<file path="config.mk">
export PLATFORM = asap7
export DESIGN_NAME = pwm_duty_sequencer
export DESIGN_NICKNAME = d
export VERILOG_FILES = /design/src/rtl/pwm_pkg.sv /design/src/rtl/pwm_step_timer.sv /design/src/rtl/pwm_duty_sequencer.sv
export SDC_FILE = /design/constraint.sdc
export NUM_CORES = 1
export LEC_CHECK = 0
export BUFFER_PORTS_ARGS = -buffer_cell BUFx4_ASAP7_75t_R
export CAP_MARGIN = 40
export CORE_MARGIN = 1.2
export CORE_UTILIZATION = 50
export CORNER = WC
export DETAILED_ROUTE_END_ITERATION = 8
export PLACE_DENSITY_LB_ADDON = 0.15
export SLEW_MARGIN = 10
export SYNTH_ARGS = -nofsm -noshare
export SYNTH_HDL_FRONTEND = slang
export SYNTH_HIERARCHICAL = 1
export SYNTH_MINIMUM_KEEP_SIZE = 0
export SYNTH_SLANG_ARGS = --single-unit
</file>
<file path="constraint.sdc">
# times in ps, capacitances in fF
create_clock -name clk -period 1040 [get_ports clk]
set_input_delay 104 -clock clk [delete_from_list [all_inputs] [get_ports clk]]
set_output_delay 104 -clock clk [all_outputs]
set_load 0.5 [all_outputs]
</file>
<file path="src/rtl/pwm_pkg.sv">
// Shared types, constants and arithmetic helpers for the PWM control blocks.
package pwm_pkg;

    // Default PWM resolution and the matching full-scale duty (100 %).
    localparam int PWM_R    = 8;
    localparam int DUTY_MAX = 1 << PWM_R;

    // Ramp sequencer states.
    typedef enum logic {
        IDLE = 1'b0,
        RAMP = 1'b1
    } seq_state_t;

    // Limit a requested duty to the full-scale value.
    function automatic int clamp_duty(input int value, input int max_duty);
        return (value > max_duty) ? max_duty : value;
    endfunction

    // Move cur one step toward tgt without overshooting it.
    // A step size of zero jumps straight to the target.
    function automatic int sat_step(input int cur, input int tgt, input int step_size);
        if (step_size == 0) begin
            return tgt;
        end
        if (cur < tgt) begin
            return (cur + step_size >= tgt) ? tgt : cur + step_size;
        end
        if (cur > tgt) begin
            return (cur - step_size <= tgt) ? tgt : cur - step_size;
        end
        return tgt;
    endfunction

endpackage

</file>
<file path="src/rtl/pwm_step_timer.sv">
// Interval counter that emits a one-cycle step pulse every `interval` clocks
// while enabled. `interval` must be non-zero; the sequencer guarantees this.
module pwm_step_timer
#(
    parameter int STEP_BITS = 16
)
(
    input  logic                 clk,
    input  logic                 reset_n,
    input  logic                 clear,
    input  logic                 enable,
    input  logic [STEP_BITS-1:0] interval,
    output logic                 step
);

    logic [STEP_BITS-1:0] count;

    // Step fires on the cycle whose closing edge sees count == interval-1.
    assign step = enable && !clear && (count == interval - STEP_BITS'(1));

    // Free-running counter, restarted by clear and on every step event.
    always_ff @(posedge clk or negedge reset_n) begin
        if (!reset_n) begin
            // NOTE: sequential state is written with non-blocking assignments so
            // every register samples the pre-edge values of its neighbours.
            count <= '0;
        end else if (clear) begin
            count <= '0;
        end else if (enable) begin
            count <= step ? '0 : count + STEP_BITS'(1);
        end
    end

endmodule

</file>
<file path="src/rtl/pwm_duty_sequencer.sv">
// Ramps the duty fed to pwm_improved toward a commanded target at a
// programmable step interval, and latches the PWM prescale value.
module pwm_duty_sequencer
    import pwm_pkg::*;
#(
    parameter int R                 = PWM_R,
    parameter int TIMER_BITS        = 8,
    parameter int STEP_BITS         = 16,
    parameter int RESET_FINAL_VALUE = 194
)
(
    input  logic                  clk,
    input  logic                  reset_n,
    input  logic                  cmd_valid,
    output logic                  cmd_ready,
    input  logic [R:0]            cmd_target,
    input  logic [R-1:0]          cmd_step,
    input  logic [STEP_BITS-1:0]  cmd_interval,
    input  logic [TIMER_BITS-1:0] cmd_final_value,
    input  logic                  abort,
    output logic [R:0]            duty,
    output logic [TIMER_BITS-1:0] FINAL_VALUE,
    output logic                  busy,
    output logic                  done
);

    localparam int DUTY_LIMIT = 1 << R;

    seq_state_t           state;
    seq_state_t           state_next;
    logic [R:0]           target_q;
    logic [R-1:0]         step_q;
    logic [STEP_BITS-1:0] interval_q;
    logic                 accept;
    logic                 step_pulse;
    logic                 stepping;
    logic [R:0]           target_clamped;
    logic [R:0]           duty_next;
    logic                 reached;

    assign accept         = cmd_valid && cmd_ready;
    assign target_clamped = (R+1)'(clamp_duty(int'(cmd_target), DUTY_LIMIT));
    assign duty_next      = (R+1)'(sat_step(int'(duty), int'(target_q), int'(step_q)));
    assign reached        = (duty_next == target_q);
    // abort takes priority over a coincident step event.
    assign stepping       = (state == RAMP) && step_pulse && !abort;

    pwm_step_timer #(
        .STEP_BITS (STEP_BITS)
    ) u_step_timer (
        .clk      (clk),
        .reset_n  (reset_n),
        .clear    (accept),
        .enable   (busy),
        .interval (interval_q),
        .step     (step_pulse)
    );

    // FSM state register.
    always_ff @(posedge clk or negedge reset_n) begin
        if (!reset_n) begin
            state <= IDLE;
        end else begin
            state <= state_next;
        end
    end

    // FSM next-state logic: leave RAMP on abort or when the target is reached.
    always_comb begin
        // NOTE: default assignment first so no path leaves state_next unassigned
        // and no latch is inferred.
        state_next = state;
        case (state)
            IDLE: if (accept) state_next = RAMP;
            RAMP: begin
                if (abort) begin
                    state_next = IDLE;
                end else if (step_pulse && reached) begin
                    state_next = IDLE;
                end
            end
            default: state_next = IDLE;
        endcase
    end

    // FSM outputs: handshake ready while idle, busy while ramping.
    always_comb begin
        cmd_ready = 1'b0;
        busy      = 1'b0;
        case (state)
            IDLE:    cmd_ready = 1'b1;
            RAMP:    busy      = 1'b1;
            default: cmd_ready = 1'b1;
        endcase
    end

    // Command latch, duty update on step events, and the completion pulse.
    always_ff @(posedge clk or negedge reset_n) begin
        if (!reset_n) begin
            target_q    <= '0;
            step_q      <= '0;
            interval_q  <= STEP_BITS'(1);
            duty        <= '0;
            FINAL_VALUE <= TIMER_BITS'(RESET_FINAL_VALUE);
            done        <= 1'b0;
        end else begin
            done <= stepping && reached;
            if (accept) begin
                target_q    <= target_clamped;
                step_q      <= cmd_step;
                interval_q  <= (cmd_interval == '0) ? STEP_BITS'(1) : cmd_interval;
                FINAL_VALUE <= cmd_final_value;
            end
            if (stepping) begin
                duty <= duty_next;
            end
        end
    end

endmodule

</file>
# After elaboration in Yosys (flattened, before gate mapping)

Index checks and enable logic that the tools add are counted.

Word-level logic and storage cells: 57
RAM bits: 0
Input port bits: 45
Register bits after elaboration: 68
Output and inout bits: 20
Memory bits (read-only): 0
Latch bits: 0
Memories: 0

$lt $le $gt $ge: 5
Divide/modulo/power cells: 0
Shifts and indexed selects: 0
Add/subtract/negate cells: 4
Equality and inequality tests: 2
Bitwise gates (word level): 1
Multiply operators: 0
Muxes and demuxes: 25
Reduce and logical (&&, ||, !) cells: 12

Operators with widths:

| cell                                                  | count |
|---|---|
| 2-to-1 mux 9 bit                                      | 9 |
| 2-to-1 mux 16 bit                                     | 4 |
| adder 16 x 1 -> 16 bit (second input constant)        | 1 |
| equality test 16 bit                                  | 1 |
| logical NOT 16 bit                                    | 1 |
| subtractor 16 x 1 -> 16 bit (second input constant)   | 1 |
| 2-to-1 mux 1 bit                                      | 11 |
| adder 9 x 8 -> 10 bit                                 | 1 |
| greater-or-equal comparator 10 x 9 -> 1 bit           | 1 |
| <= comparator 10 bit                                  | 1 |
| subtractor 9 x 8 -> 10 bit                            | 1 |
| equality test 9 bit                                   | 1 |
| greater-than comparator 9 bit                         | 1 |
| greater-than comparator 9 bit (second input constant) | 1 |
| < comparator 9 bit                                    | 1 |
| logical NOT 8 bit                                     | 1 |
| logical AND 1 bit                                     | 7 |
| logical NOT 1 bit                                     | 2 |
| case mux 1 bit (2 select lines)                       | 1 |
| nonzero test 2 bit                                    | 1 |
| inverter 1 bit                                        | 1 |

# Depth between registers and ports, before layout

Gate-level depths: netlist of the first run.

Word-level depth: 13
Mapped depth: 20
Gate-level depth less buffers: 19

# By module

Netlist of the first run, hierarchy kept.

By module, submodules not included:

| module             | cells each | area an instance (um2) | times used | seq. area each (um2) |
|---|---|---|---|---|
| pwm_duty_sequencer | 575        | 72.375                 | 1          | 19.712 |
| pwm_step_timer     | 213        | 25.442                 | 1          | 6.065 |

# Least setup slack after synthesis of the first run

Ideal clock, no wire load.

Kind: register to register
Start: register step_q[4]
End: register done
Data required time: 1004.4 ps
Cell stages (with the launch flop): 20
Library setup time: 35.6 ps
Period minus slack after synthesis: 1137.0 ps
Path buffers: 2
Data arrival time: 1101.4 ps
Setup slack: -97.0 ps
Path through: DFFASRHQNx1 > BUFx2 > AND2x2 > AO221x1 > MAJx2 > MAJx2 > INVx1 > FAx1 > XNOR2x2 > AND3x1 > OA211x2 > BUFx6f > OR3x2 > AO211x2 > AO32x1 > AO31x2 > AO32x1 > OR5x1 > OR5x1 > NOR2x1

Word-level cells in the longest chain between the ends: 10
Elaborated cells between the ends (all ways): 16
Those cells by class: add/sub (2); order compare (2); eq/ne (1); mux (9); reduce/logical (2)

RTL lines:

| item                                        | RTL line                  | source |
|---|---|---|
| from (decl)                                 | pwm_duty_sequencer.sv:32  | `logic [R-1:0] step_q;` |
| from (signal assigned)                      | pwm_duty_sequencer.sv:110 | `step_q <= cmd_step;` |
| adder 9 x 8 -> 10 bit                       | pwm_pkg.sv:26             | `return (cur + step_size >= tgt) ? tgt : cur + step_size;` |
| greater-or-equal comparator 10 x 9 -> 1 bit | pwm_pkg.sv:26             |  |
| 2-to-1 mux 9 bit                            | pwm_pkg.sv:26             |  |
| 2-to-1 mux 9 bit                            | pwm_pkg.sv:25             | `if (cur < tgt) begin` |
| 2-to-1 mux 9 bit                            | pwm_pkg.sv:28             | `if (cur > tgt) begin` |
| 2-to-1 mux 9 bit                            | pwm_pkg.sv:31             | `return tgt;` |
| 2-to-1 mux 9 bit                            | pwm_pkg.sv:28             |  |
| 2-to-1 mux 9 bit *                          | pwm_pkg.sv:25             |  |
| equality test 9 bit *                       | pwm_duty_sequencer.sv:44  | `assign reached = (duty_next == target_q);` |
| logical AND 1 bit *                         | pwm_duty_sequencer.sv:107 | `done <= stepping && reached;` |
| to (signal assigned)                        | pwm_duty_sequencer.sv:107 |  |
| to (decl)                                   | pwm_duty_sequencer.sv:24  | `output logic done` |

Mark *: on every way between the ends. The rest lies on a longest branch, timed or not.
A chain may end at the register's enable or synchronous reset.

# Final worst setup path of the first run

Start: register step_q[1]
End: register state

Word-level cells in the longest chain between the ends: 13
Elaborated cells between the ends (all ways): 19
Those cells by class: add/sub (2); order compare (2); eq/ne (1); mux (12); reduce/logical (2)

RTL lines:

| item                                        | RTL line                 | source |
|---|---|---|
| adder 9 x 8 -> 10 bit                       | pwm_pkg.sv:26            |  |
| greater-or-equal comparator 10 x 9 -> 1 bit | pwm_pkg.sv:26            |  |
| 2-to-1 mux 9 bit                            | pwm_pkg.sv:26            |  |
| 2-to-1 mux 9 bit                            | pwm_pkg.sv:25            |  |
| 2-to-1 mux 9 bit                            | pwm_pkg.sv:28            |  |
| 2-to-1 mux 9 bit                            | pwm_pkg.sv:31            |  |
| 2-to-1 mux 9 bit                            | pwm_pkg.sv:28            |  |
| 2-to-1 mux 9 bit *                          | pwm_pkg.sv:25            |  |
| equality test 9 bit *                       | pwm_duty_sequencer.sv:44 |  |
| logical AND 1 bit *                         | pwm_duty_sequencer.sv:78 | `end else if (step_pulse && reached) begin` |
| 2-to-1 mux 1 bit *                          | pwm_duty_sequencer.sv:78 |  |
| 2-to-1 mux 1 bit *                          | pwm_duty_sequencer.sv:76 | `if (abort) begin` |
| case mux 1 bit (2 select lines) *           | pwm_duty_sequencer.sv:73 | `case (state)` |
| net state_next                              | pwm_duty_sequencer.sv:30 | `seq_state_t state_next;` |
| to (signal assigned)                        | pwm_duty_sequencer.sv:64 | `state <= state_next;` |
| to (decl)                                   | pwm_duty_sequencer.sv:29 | `seq_state_t state;` |

Mark *: on every way through the listed nets, which the timed path passes. The rest lies on a longest branch.

==> flow_metrics.tcl, run 1 <==
set metrics [dict create \
    synth_top_area_share_pct 26.35 \
    timing.critical_path.cells "AO211x2 > AND3x1 > AO221x1 > MAJx2 > MAJx2 > INVx2 > FAx1 > INVx1 > FAx1 > AOI21x1 > AND3x1 > AOI22x1 > BUFx3 > AOI21x1 > OR4x1 > OA31x2 > NOR2x1 > OR5x1 > OR5x1 > AO21x2" \
    setup_violations 2 \
    drt_iter0_markers 281 \
    crit_path_end_kind "register" \
    fin_tns_setup_ps -47.38 \
    timing.slew.headroom_pct 23.33 \
    first_global_vias 7142 \
    antenna-diode-count 0 \
    power.static_leakage_nw 1181 \
    design.die.area_um2 268.5 \
    gp_congestion 0.6113 \
    clock_sink_count 68 \
    ys_top_cells_by_area "DFFASRHQNx1_ASAP7_75t_R 26%, AO21x1_ASAP7_75t_R 7.6%, AND3x1_ASAP7_75t_R 6.0%, AND2x2_ASAP7_75t_R 3.9%, XNOR2x2_ASAP7_75t_R 3.9%" \
    layout_common_cells "85 x AO21x1_ASAP7_75t_R, 80 x INVx1_ASAP7_75t_R, 73 x BUFx4_ASAP7_75t_R" \
    netSwitchingFraction_pct 43.73 \
    initial_standard_cell_utilization_of_the_core_pct 50.99 \
    power.ir.vdd_worst_v 0.0009528 \
    rsz0062_at_grt "yes" \
    grt_max_degree 48 \
    htree_num_levels 3 \
    clock_power_share_pct 13.0 \
    synth_seq_area_share_pct 26.35 \
    synth_cells 788 \
    achievable-frequency_mhz 938.2 \
    wl_um 2416 \
    class_of_the_most_critical_hold_timing_path "input port to asynchronous set/reset pin" \
    grt_first_pass_wirelength_um 3712 \
    switchingPower_uw 132.7 \
    setup_ws_ps -25.86 \
    max_slew.worst_pin.slew_ps 245.4 \
    cts.root.buffer_cell "BUFx4_ASAP7_75t_R" \
    area_growth_pct 13.88 \
    place.detailed.hpwl_um 1842 \
    drt_first_pass_iters 4 \
    die_height_um 16.39 \
    fraction_of_final_layout_cells_sized_beyond_drive_strength_1_pct 36.37 \
    grt.overflow.total 0 \
    layout.cells.most_common "AO21x1_ASAP7_75t_R" \
    tritoncts_buffers 9 \
    netlist.top_cell.by_area "DFFASRHQNx1_ASAP7_75t_R" \
    ratio_of_final_minimum_period_to_clock_period_pct 102.5 \
    drtAntennaViolNets 0 \
    worst-endpoint-arrival_ps 1154 \
    syn_area_per_cell_um2 0.1241 \
    power_frac_comb_pct 65.5 \
    crit_path_start_kind "register" \
    via_count 8291 \
    rows 51 \
    cpPeakStageDelay_ps 125 \
    critical_path_peak_fanout 5 \
    vias_per_cell 8.018 \
    net_count_of_the_finished_layout 976 \
    worst-path-buf-inv 3 \
    ys_warn_count 33 \
    timing.clock.skew_ps 7.238 \
    setup_slack_placement_ps -24.60 \
    io_buffers 64 \
    die_width_um 16.39 \
    crit_required_ps 1128 \
    hold_viol_final 0 \
    yosys_most_used_dff "DFFASRHQNx1_ASAP7_75t_R" \
    insertion_delay_ps 95 \
    run_status "complete, but fails checks" \
    drc 0 \
    fraction_of_synthesis_flops_using_an_asynchronous_set_or_reset_pin_pct 100.0 \
    top_level_port_count 65 \
    failed_checks "negative setup slack" \
    synth_cell_type_count 51 \
    post_cts_hold_buffer_count 0 \
    path_delay_family "compound AO/OA/AOI/OAI gates" \
    power.sequential.fraction_pct 21.5 \
    clk_transition_reported_paths_ps 38 \
    hold_slack_ps 32.56 \
    power_density_of_the_placed_cells_nw_per_um2 2725 \
    cts_max_path_buffers 2 \
    synth.cell_area_um2 97.82 \
    int_power_uw 169.6 \
    floorplan.core_area_um2 191.8 \
    synthesis_stage_register_bit_count 68 \
    final-max-slew-violation-count 0 \
    drv.max_cap_violation_count 0 \
    wl_per_cell_um 2.337 \
    tritoncts "done" \
    final_critical_path_time_including_i_o_delays_and_setup_ps 1066 \
    track_usage_pct 10.77 \
    timing.critical_path.slowest_stage_cell "FAx1_ASAP7_75t_R" \
    ws_path_type "register to register" \
]
-- path summary, 6_finish.rpt --
kind | start | end | slack, ps | cells after the start
max | step_q[1]$_DFFE_PN0P_ | state$_DFF_PN0_ | -26 | 20
min | reset_n | step_q[6]$_DFFE_PN0P_ | 33 | 1
max in group asynchronous | reset_n | FINAL_VALUE[7]$_DFFE_PN1P_ | 788 | 2
min in group clk | cmd_step[5] | step_q[5]$_DFFE_PN0P_ | 47 | 2
max reg2reg | step_q[1]$_DFFE_PN0P_ | state$_DFF_PN0_ | -26 | 20
min reg2reg | interval_q[0]$_DFFE_PN1P_ | interval_q[0]$_DFFE_PN1P_ | 89 | 1
-- layer usage --
layer	GRT usage [%]	routed length, µm	vias to the layer above
M7	0	0	-
M6	0	5	0
M5	1.806	34	7
M4	3.781	345	54
M3	20.03	1114	675
M2	27.10	916	4535
M1	-	-	3020
-- cell usage after synthesis (2+ instances only) --
| library cell | n |
|---|---|
| BUFx6f_ASAP7_75t_R | 4 |
| AND4x1_ASAP7_75t_R | 17 |
| AO221x1_ASAP7_75t_R | 11 |
| AND5x1_ASAP7_75t_R | 2 |
| AO31x2_ASAP7_75t_R | 9 |
| OR3x1_ASAP7_75t_R | 29 |
| TIEHIx1_ASAP7_75t_R | 2 |
| AOI22x1_ASAP7_75t_R | 7 |
| DFFASRHQNx1_ASAP7_75t_R | 68 |
| AOI211x1_ASAP7_75t_R | 4 |
| INVx2_ASAP7_75t_R | 7 |
| NAND3x1_ASAP7_75t_R | 9 |
| OA211x2_ASAP7_75t_R | 27 |
| AO22x1_ASAP7_75t_R | 9 |
| AO32x1_ASAP7_75t_R | 8 |
| BUFx4f_ASAP7_75t_R | 2 |
| MAJx2_ASAP7_75t_R | 7 |
| NOR3x1_ASAP7_75t_R | 6 |
| OAI22x1_ASAP7_75t_R | 4 |
| NOR2x1_ASAP7_75t_R | 22 |
| OA222x2_ASAP7_75t_R | 3 |
| XNOR2x2_ASAP7_75t_R | 24 |
| AO21x1_ASAP7_75t_R | 85 |
| OR2x2_ASAP7_75t_R | 27 |
| BUFx2_ASAP7_75t_R | 34 |
| OR5x1_ASAP7_75t_R | 11 |
| INVx1_ASAP7_75t_R | 81 |
| XNOR2x1_ASAP7_75t_R | 2 |
| OA22x2_ASAP7_75t_R | 3 |
| BUFx3_ASAP7_75t_R | 10 |
| AND3x1_ASAP7_75t_R | 67 |
| OAI21x1_ASAP7_75t_R | 19 |
| OR4x1_ASAP7_75t_R | 17 |
| OA31x2_ASAP7_75t_R | 2 |
| NAND2x1_ASAP7_75t_R | 37 |
| FAx1_ASAP7_75t_R | 4 |
| XOR2x2_ASAP7_75t_R | 14 |
| OA21x2_ASAP7_75t_R | 28 |
| AOI221x1_ASAP7_75t_R | 3 |
| AOI21x1_ASAP7_75t_R | 6 |
| AO211x2_ASAP7_75t_R | 4 |
| AND2x2_ASAP7_75t_R | 44 |
-- logic make-up after synthesis --
logic type,count (synthesis),synth area share (%)
flops,68,26.35
other cells,2,0.08943
simple gates,291,28.10
fa+ha+maj,11,1.774
xor+xnor,40,6.588
compound gates,236,28.62
buf+inv,140,8.481
-- power groups by stage --
| stage | Clock (mW) | Combinational (mW) | Sequential (mW) |
|---|---|---|---|
| 3_5_place_dp | 0 | 0.191 | 0.0664 |
| 2_1_floorplan | 0 | 0.167 | 0.0620 |
| 4_1_cts | 0.0394 | 0.196 | 0.0651 |
| 6_report | 0.0394 | 0.199 | 0.0653 |
| 5_1_grt | 0.0414 | 0.206 | 0.0658 |
| 3_3_place_gp | 0 | 0.189 | 0.0662 |
-- flip-flops by register name, indices dropped and copies added, names as in the netlist --
signal and count:
interval_q 16, u_step_timer/count 16, state 1, done 1, FINAL_VALUE 8, target_q 9, step_q 8, duty 9
-- cell type report --
cell class	count	area [µm²]
Clock inverter	6	0.4811
Inverter	89	4.039
Clock buffer	10	0.9914
Tap cell	102	2.974
Tie cell	68	2.974
Sequential cell	68	25.78
Fill cell	1055	80.45
Multi-Input combinational cell	578	63.85
Timing Repair Buffer	113	10.31
-- worst register-to-register path: stages, from the launching register on --
cell                     delay (ps)
DFFASRHQNx1_ASAP7_75t_R         107
AO211x2_ASAP7_75t_R              56
AND3x1_ASAP7_75t_R               37
AO221x1_ASAP7_75t_R              47
MAJx2_ASAP7_75t_R                40
MAJx2_ASAP7_75t_R                40
INVx2_ASAP7_75t_R                15
FAx1_ASAP7_75t_R                 37
INVx1_ASAP7_75t_R                37
FAx1_ASAP7_75t_R                125
AOI21x1_ASAP7_75t_R              65
AND3x1_ASAP7_75t_R               52
AOI22x1_ASAP7_75t_R              29
BUFx3_ASAP7_75t_R                41
AOI21x1_ASAP7_75t_R              21
OR4x1_ASAP7_75t_R                32
OA31x2_ASAP7_75t_R               46
NOR2x1_ASAP7_75t_R               19
OR5x1_ASAP7_75t_R                75
OR5x1_ASAP7_75t_R                92
AO21x2_ASAP7_75t_R               46
-- metrics by stage --
step           power [mW]  instances  utilization (%)  area, µm²
2_1_floorplan      0.2290        854                -      100.9
3_3_place_gp       0.2550       1002            56.58      108.5
3_5_place_dp       0.2572       1002            56.58      108.5
4_1_cts            0.3005       1034            58.06      111.4
5_1_grt            0.3135       1034            58.06      111.4
6_report           0.3035       1034            58.06      111.4
-- repair_timing --
item                                    in CTS  in global routing
setup buffers                               16                  0
pin swaps                                   14                  0
resized for setup                            5                  0
hold endpoints to repair                     0                  0
endpoints found under the setup margin       2                  2
Note: power is estimated with default switching activity, not from simulation.
==> run 2: changes to the inputs <==
==> constraint.sdc (replaced) <==
# times in ps, capacitances in fF
create_clock -name clk -period 856 [get_ports clk]
set_input_delay 85.6 -clock clk [delete_from_list [all_inputs] [get_ports clk]]
set_output_delay 85.6 -clock clk [all_outputs]
set_load 0.5 [all_outputs]
==> run 2 against run 1 <==
  * The run still ends with negative setup slack unresolved
  * Sequential share of layout area is 1.7 points lower
  * Routed wire length is 2.9% higher
  * Total power is 35% higher
  * Combinational power is 42% higher
  * Via count is 3.4% higher
  * Hold slack worse by 29 ps
  * Global-route usage is 0.40 points higher
  * Final cell count is 11% higher
  * Critical path type unchanged
  * Critical endpoint unchanged
==> flow_metrics.tcl, run 2 (synthesis gave the netlist of run 1 again) <==
set metrics [dict create \
    wl_per_cell_um 2.169 \
    drc 0 \
    fillers 1020 \
    clk_transition_reported_paths_ps 40 \
    hold_slack_ps 3.998 \
    drt_first_pass_iters 4 \
    grt.overflow.total 0 \
    tritoncts_buffers 9 \
    largestRegisters "interval_q x16, u_step_timer/count x16" \
    grt_max_degree 42 \
    power_density_of_the_placed_cells_nw_per_um2 3408 \
    max_slew.worst_pin.slew_ps 240.5 \
    design.die.area_um2 268.5 \
    cts.root.buffer_cell "BUFx4_ASAP7_75t_R" \
    ff2ff_setup_slack_ps -193 \
    finalPower_uw 410.6 \
    layout_common_cells "135 x BUFx2_ASAP7_75t_R, 85 x AO21x1_ASAP7_75t_R, 80 x INVx1_ASAP7_75t_R" \
    io_buffers 64 \
    rsz0062_at_grt "yes" \
    cts_max_path_buffers 2 \
    net_count_of_the_finished_layout 1088 \
    via_count 8576 \
    die_height_um 16.39 \
    drtAntennaViolNets 0 \
    hold_viol_final 0 \
    failed_checks "negative setup slack" \
    track_usage_pct 11.16 \
    clock_sink_count 68 \
    drt_iter0_markers 255 \
    initial_standard_cell_utilization_of_the_core_pct 50.99 \
    crit_required_ps 945 \
    final-max-slew-violation-count 0 \
    r2r_cells 19 \
    power.static_leakage_nw 1357 \
    drv.max_cap_violation_count 0 \
    timing.slew.headroom_pct 24.86 \
    layout.cells.most_common "BUFx2_ASAP7_75t_R" \
    critical_path_peak_fanout 6 \
    die_width_um 16.39 \
    area_growth_pct 23.16 \
    ws_path_type "register to register" \
    worst-endpoint-arrival_ps 1138 \
    insertion_delay_ps 95 \
    fraction_of_final_layout_cells_sized_beyond_drive_strength_1_pct 43.58 \
    dpl_cell_area_um2 117.2 \
    antenna-diode-count 0 \
    place.detailed.hpwl_um 1953 \
    final_critical_path_time_including_i_o_delays_and_setup_ps 1049 \
    setup_violations 11 \
    timing.clock.skew_ps 6.980 \
    ratio_of_final_minimum_period_to_clock_period_pct 122.6 \
    crit-reg2reg-launch "duty[2]$_DFFE_PN0P_" \
    tritoncts "done" \
    first_global_vias 7714 \
    crit_path_start_kind "register" \
    achievable-frequency_mhz 953.2 \
    post-route-cell-area_um2 120.5 \
    setup_ws_ps -193.1 \
    htree_num_levels 3 \
    wl_um 2486 \
    gp_congestion 0.6366 \
    vias_per_cell 7.483 \
    floorplan.core_area_um2 191.8 \
    rows 51 \
    top_level_port_count 65 \
    power.ir.vdd_worst_v 0.001001 \
    timing.rr.end "state$_DFF_PN0_" \
    run_status "complete, but fails checks" \
    grt_first_pass_wirelength_um 3866 \
    setup_slack_placement_ps -195.6 \
    crit_path_end_kind "register" \
    class_of_the_most_critical_hold_timing_path "input port to asynchronous set/reset pin" \
]
## run 2: changes by cell type in the layout (fill, tap and decap cells not counted), moves of 2 or more
cell	previous run	this run
BUFx2_ASAP7_75t_R	44	135
BUFx3_ASAP7_75t_R	4	22
BUFx6f_ASAP7_75t_R	2	5
INVx3_ASAP7_75t_R	5	1
INVx4_ASAP7_75t_R	1	3
## run 2: power breakdown
part	switching, mW	total, mW	internal (mW)
registers	0.00646	0.0742	0.0676
clock network	0.0296	0.0543	0.0247
logic	0.133	0.282	0.148
total	0.169	0.411	0.240
## run 2: worst max path at each step
stage | startpoint | to
after detailed placement | duty[2]$_DFFE_PN0P_ | state$_DFF_PN0_
after global routing | step_q[1]$_DFFE_PN0P_ | done$_DFF_PN0_
final | duty[2]$_DFFE_PN0P_ | state$_DFF_PN0_
after CTS | step_q[2]$_DFFE_PN0P_ | state$_DFF_PN0_
after global placement | duty[2]$_DFFE_PN0P_ | state$_DFF_PN0_
after floorplan | step_q[4]$_DFFE_PN0P_ | done$_DFF_PN0_
## run 2: routing by layer
| layer | up-vias | wire length (µm) | GRT usage (%) |
|---|---|---|---|
| M1 | 3243 | - | - |
| M2 | 4632 | 933 | 27.23 |
| M3 | 649 | 1180 | 21.71 |
| M4 | 52 | 323 | 3.383 |
| M5 | 0 | 49 | 2.142 |
| M6 | 0 | 0 | 0 |
| M7 | - | 0 | 0 |
## run 2: critical path, stage by stage, from the launching register on
cell and delay (ps):
DFFASRHQNx1_ASAP7_75t_R 108, AND2x4_ASAP7_75t_R 43, MAJx2_ASAP7_75t_R 40, AO221x1_ASAP7_75t_R 51
MAJx2_ASAP7_75t_R 45, MAJx2_ASAP7_75t_R 46, INVx2_ASAP7_75t_R 16, FAx1_ASAP7_75t_R 62
BUFx3_ASAP7_75t_R 39, XNOR2x2_ASAP7_75t_R 55, AND3x1_ASAP7_75t_R 31, OA211x2_ASAP7_75t_R 64
OR3x2_ASAP7_75t_R 77, NAND3x1_ASAP7_75t_R 31, AND4x1_ASAP7_75t_R 56, OA33x2_ASAP7_75t_R 49
NOR2x1_ASAP7_75t_R 18, OR5x1_ASAP7_75t_R 73, OR5x1_ASAP7_75t_R 91, AO21x2_ASAP7_75t_R 45
## run 2: what timing repair did
item / CTS / global route
setup endpoints to repair: 10 / 11
pin swaps: 10 / 28
resized for setup: 9 / 15
hold buffers: 0 / 0
endpoints found under the hold margin: 0 / 0
setup buffers: 7 / 11
## run 2: area by class of cell
class / instances / area (µm²) / area share, %
clock buffers: 12 / 1.371 / 1.138
clock inverters: 4 / 0.3791 / 0.3147
inverters: 89 / 4.039 / 3.352
multi-input cells: 578 / 64.01 / 53.13
flip-flops and latches: 68 / 25.78 / 21.40
well taps: 102 / 2.974 / 2.469
tie cells: 68 / 2.974 / 2.469
repair buffers: 225 / 18.95 / 15.73
## run 2: metrics by stage
| step | cells | TNS (ps) | util (%) |
|---|---|---|---|
| 5_1_grt | 1146 | -1401 | 62.80 |
| 6_report | 1146 | -1065 | 62.80 |
| 3_5_place_dp | 1117 | -1064 | 61.10 |
| 3_3_place_gp | 1117 | -905.8 | 61.10 |
| 4_1_cts | 1140 | -977.3 | 62.36 |
| 2_1_floorplan | 854 | -1501 | - |
==> run 3: changes to the inputs <==
--- a/config.mk
+++ b/config.mk
@@ -7,14 +7,15 @@
 export LEC_CHECK = 0
 export BUFFER_PORTS_ARGS = -buffer_cell BUFx4_ASAP7_75t_R
 export CAP_MARGIN = 40
+export CELL_PAD_IN_SITES_DETAIL_PLACEMENT = 1
+export CELL_PAD_IN_SITES_GLOBAL_PLACEMENT = 2
 export CORE_MARGIN = 1.2
-export CORE_UTILIZATION = 50
+export CORE_UTILIZATION = 36
 export CORNER = WC
 export DETAILED_ROUTE_END_ITERATION = 8
 export PLACE_DENSITY_LB_ADDON = 0.15
+export RECOVER_POWER = 100
 export SLEW_MARGIN = 10
 export SYNTH_ARGS = -nofsm -noshare
 export SYNTH_HDL_FRONTEND = slang
-export SYNTH_HIERARCHICAL = 1
-export SYNTH_MINIMUM_KEEP_SIZE = 0
 export SYNTH_SLANG_ARGS = --single-unit
==> run 3 against run 2 <==
  * The run ends with max-slew violations, negative setup slack unresolved
  * Critical path depth fell by 5
  * Sequential share of layout area rose by 3.2 points
  * Setup slack improved by 190 ps
  * Routed wire length rose by 3.5%
  * Combinational power fell by 18%
  * Total power fell by 11%
  * First-iteration DRC count fell by 49%
  * Core utilization fell by 19 points
  * Synthesized cell count fell by 13%
  * Flip-flop and latch count did not move
  * Largest power group unchanged
==> flow_metrics.tcl, run 3 <==
set metrics [dict create \
    grt.overflow.total 0 \
    grt_max_degree 47 \
    first_global_vias 6925 \
    power.static_leakage_nw 1078 \
    crit_path_end_kind "register" \
    synth_cells 689 \
    floorplan.core_area_um2 239.3 \
    htree_num_levels 3 \
    setup_ws_ps -6.335 \
    synth_seq_area_share_pct 29.29 \
    final_util_pct 43.84 \
    grt_first_pass_wirelength_um 3908 \
    vias_per_cell 7.619 \
    drc 0 \
    synth_cell_type_count 43 \
    gp_congestion 0.5866 \
    timing.clock.skew_ps 10.25 \
    die_height_um 18.04 \
    io_buffers 64 \
    tritoncts "done" \
    ys_top_cells_by_area "DFFASRHQNx1_ASAP7_75t_R 29%, AO21x1_ASAP7_75t_R 8.6%, XNOR2x2_ASAP7_75t_R 6.4%, AND3x1_ASAP7_75t_R 5.5%, AND2x2_ASAP7_75t_R 3.7%" \
    cts_max_path_buffers 2 \
    place.detailed.hpwl_um 2023 \
    setup_violations 2 \
    tritoncts_buffers 9 \
    yosys_most_used_dff "DFFASRHQNx1_ASAP7_75t_R" \
    initial_standard_cell_utilization_of_the_core_pct 36.77 \
    wl_per_cell_um 2.639 \
    setup_slack_placement_ps -12.23 \
    post-route-cell-area_um2 104.9 \
    timing.slew.headroom_pct -8.307 \
    achievable-frequency_mhz 1160 \
    post_cts_hold_buffer_count 0 \
    synth_top_area_share_pct 29.29 \
    synth.cell_area_um2 88.02 \
    ys_warn_count 1 \
    rsz0062_at_grt "yes" \
    ff2ff_setup_slack_ps -6 \
    run_status "complete, but fails checks" \
    layout.cells.most_common "AO21x1_ASAP7_75t_R" \
    final_critical_path_time_including_i_o_delays_and_setup_ps 862.3 \
    area_growth_pct 19.20 \
    power_density_of_the_placed_cells_nw_per_um2 3490 \
    clk_transition_reported_paths_ps 47 \
    clock_sink_count 68 \
    crit_required_ps 948 \
    largestRegisters "interval_q x16, u_step_timer.count x16" \
    max_slew.worst_pin.slew_ps 346.6 \
    drt_first_pass_iters 4 \
    die_width_um 18.04 \
    ys_top_cells_by_count "87 x AO21x1_ASAP7_75t_R, 68 x DFFASRHQNx1_ASAP7_75t_R, 68 x INVx1_ASAP7_75t_R, 55 x AND3x1_ASAP7_75t_R, 42 x BUFx2_ASAP7_75t_R" \
    class_of_the_most_critical_hold_timing_path "input port to register" \
    final-max-slew-violation-count 47 \
    netlist.top_cell.by_area "DFFASRHQNx1_ASAP7_75t_R" \
    net_count_of_the_finished_layout 904 \
    antenna-diode-count 0 \
    critical_path_peak_fanout 8 \
    rows 57 \
    fillers 1559 \
    via_count 7429 \
    synth_most_common_cell "AO21x1_ASAP7_75t_R" \
    top_level_port_count 65 \
    drt_iter0_markers 129 \
    syn_area_per_cell_um2 0.1277 \
    drv.max_cap_violation_count 0 \
    stdcell_count 975 \
    fraction_of_synthesis_flops_using_an_asynchronous_set_or_reset_pin_pct 100.0 \
    hold_slack_ps 23.90 \
    hold_viol_final 0 \
    cts.root.buffer_cell "BUFx4_ASAP7_75t_R" \
    drtAntennaViolNets 0 \
    design.die.area_um2 325.3 \
    worst-endpoint-arrival_ps 955 \
    ratio_of_final_minimum_period_to_clock_period_pct 100.7 \
    layout_common_cells "87 x AO21x1_ASAP7_75t_R, 72 x BUFx4_ASAP7_75t_R, 68 x DFFASRHQNx1_ASAP7_75t_R, 68 x TIEHIx1_ASAP7_75t_R, 68 x INVx1_ASAP7_75t_R" \
    synthesis_stage_register_bit_count 68 \
    dpl_cell_area_um2 101.1 \
    dp_cells 939 \
    wl_um 2573 \
    power.ir.vdd_worst_v 0.001246 \
    fraction_of_final_layout_cells_sized_beyond_drive_strength_1_pct 37.51 \
    track_usage_pct 9.565 \
    ws_path_type "register to register" \
    crit_path_start_kind "register" \
    failed_checks "max-slew violations, negative setup slack" \
    insertion_delay_ps 99 \
]
run 3: cell types whose count changed in the layout (fill, tap and decap cells not counted), moves of 8 or more:
cell / previous run / this run
OA211x2_ASAP7_75t_R: 27 / 19
BUFx3_ASAP7_75t_R: 22 / 4
NAND3x1_ASAP7_75t_R: 9 / 1
BUFx2_ASAP7_75t_R: 135 / 66
XNOR2x2_ASAP7_75t_R: 24 / 35
AND3x1_ASAP7_75t_R: 66 / 55
OR3x1_ASAP7_75t_R: 29 / 16
OAI21x1_ASAP7_75t_R: 19 / 9
OR2x2_ASAP7_75t_R: 27 / 11
OR4x1_ASAP7_75t_R: 17 / 8
INVx1_ASAP7_75t_R: 80 / 68
run 3: what timing repair did:
action                                  CTS  global route
gates cloned                              1             0
endpoints found under the hold margin     0             0
resized for setup                         4             2
pin swaps                                15            15
endpoints found under the setup margin    3             8
setup buffers                            12             7
run 3: final cells by class:
class                           count  area [µm²]  share of cell area (%)
Tie cell                           68       2.974                   2.835
Clock inverter                      7       1.123                   1.070
Tap cell                          114       3.324                   3.168
Inverter                           70       3.091                   2.946
Clock buffer                        9      0.9185                  0.8755
Sequential cell                    68       25.78                   24.57
Timing Repair Buffer              135       11.88                   11.33
Multi-Input combinational cell    504       55.83                   53.21
run 3: kinds of logic (layout without fill, tap and decap cells):
logic type | count (synthesis) | count (layout) | synth area share (%)
xor+xnor | 49 | 49 | 8.945
flops | 68 | 68 | 29.29
simple gates | 224 | 224 | 23.79
other cells | 1 | 68 | 0.04969
compound gates | 217 | 218 | 28.06
fa+ha+maj | 13 | 13 | 2.187
buf+inv | 117 | 221 | 7.686
run 3: stage by stage:
stage / TNS [ps] / power [mW]
3_5_place_dp: -22.56 / 0.3003
4_1_cts: -1.132 / 0.3619
5_1_grt: -73.04 / 0.3801
2_1_floorplan: -19.88 / 0.2622
6_report: -8.511 / 0.3661
3_3_place_gp: 0 / 0.2976
run 3: per-layer routing:
metal	wire length, µm	GRT usage, %	share of wire (%)	vias up
M1	-	-	-	2719
M2	1098	23.61	43	4270
M3	1228	18.97	48	400
M4	204	2.474	7.9	40
M5	41	1.517	1.6	0
M6	0	0	0	0
M7	0	0	0	-
run 3: power by group:
group,internal (mW),switching (mW)
Clock,0.0191,0.0342
Combinational,0.118,0.111
Sequential,0.0694,0.0132
run 3: worst paths after layout:
check | from | endpoint | depth (start not counted)
min reg2reg | FINAL_VALUE[0]$_DFFE_PN0P_ | FINAL_VALUE[0]$_DFFE_PN0P_ | 2
min | cmd_interval[6] | interval_q[6]$_DFFE_PN0P_ | 2
min in group asynchronous | reset_n | u_step_timer.count[13]$_DFFE_PN0P_ | 1
max in group asynchronous | reset_n | interval_q[14]$_DFFE_PN0P_ | 2
max | step_q[0]$_DFFE_PN0P_ | state$_DFF_PN0_ | 14
max reg2reg | step_q[0]$_DFFE_PN0P_ | state$_DFF_PN0_ | 14
run 3: worst max-delay path: stages (launching register included):
cell and delay (ps):
DFFASRHQNx1_ASAP7_75t_R 110, INVx1_ASAP7_75t_R 29, AND2x2_ASAP7_75t_R 41, FAx1_ASAP7_75t_R 32, MAJx2_ASAP7_75t_R 56, OA21x2_ASAP7_75t_R 48, OA211x2_ASAP7_75t_R 52, OR4x1_ASAP7_75t_R 57
OR5x1_ASAP7_75t_R 97, OA31x2_ASAP7_75t_R 49, OA31x2_ASAP7_75t_R 61, OA21x2_ASAP7_75t_R 60, AO32x1_ASAP7_75t_R 51, OR5x1_ASAP7_75t_R 74, OA31x2_ASAP7_75t_R 39
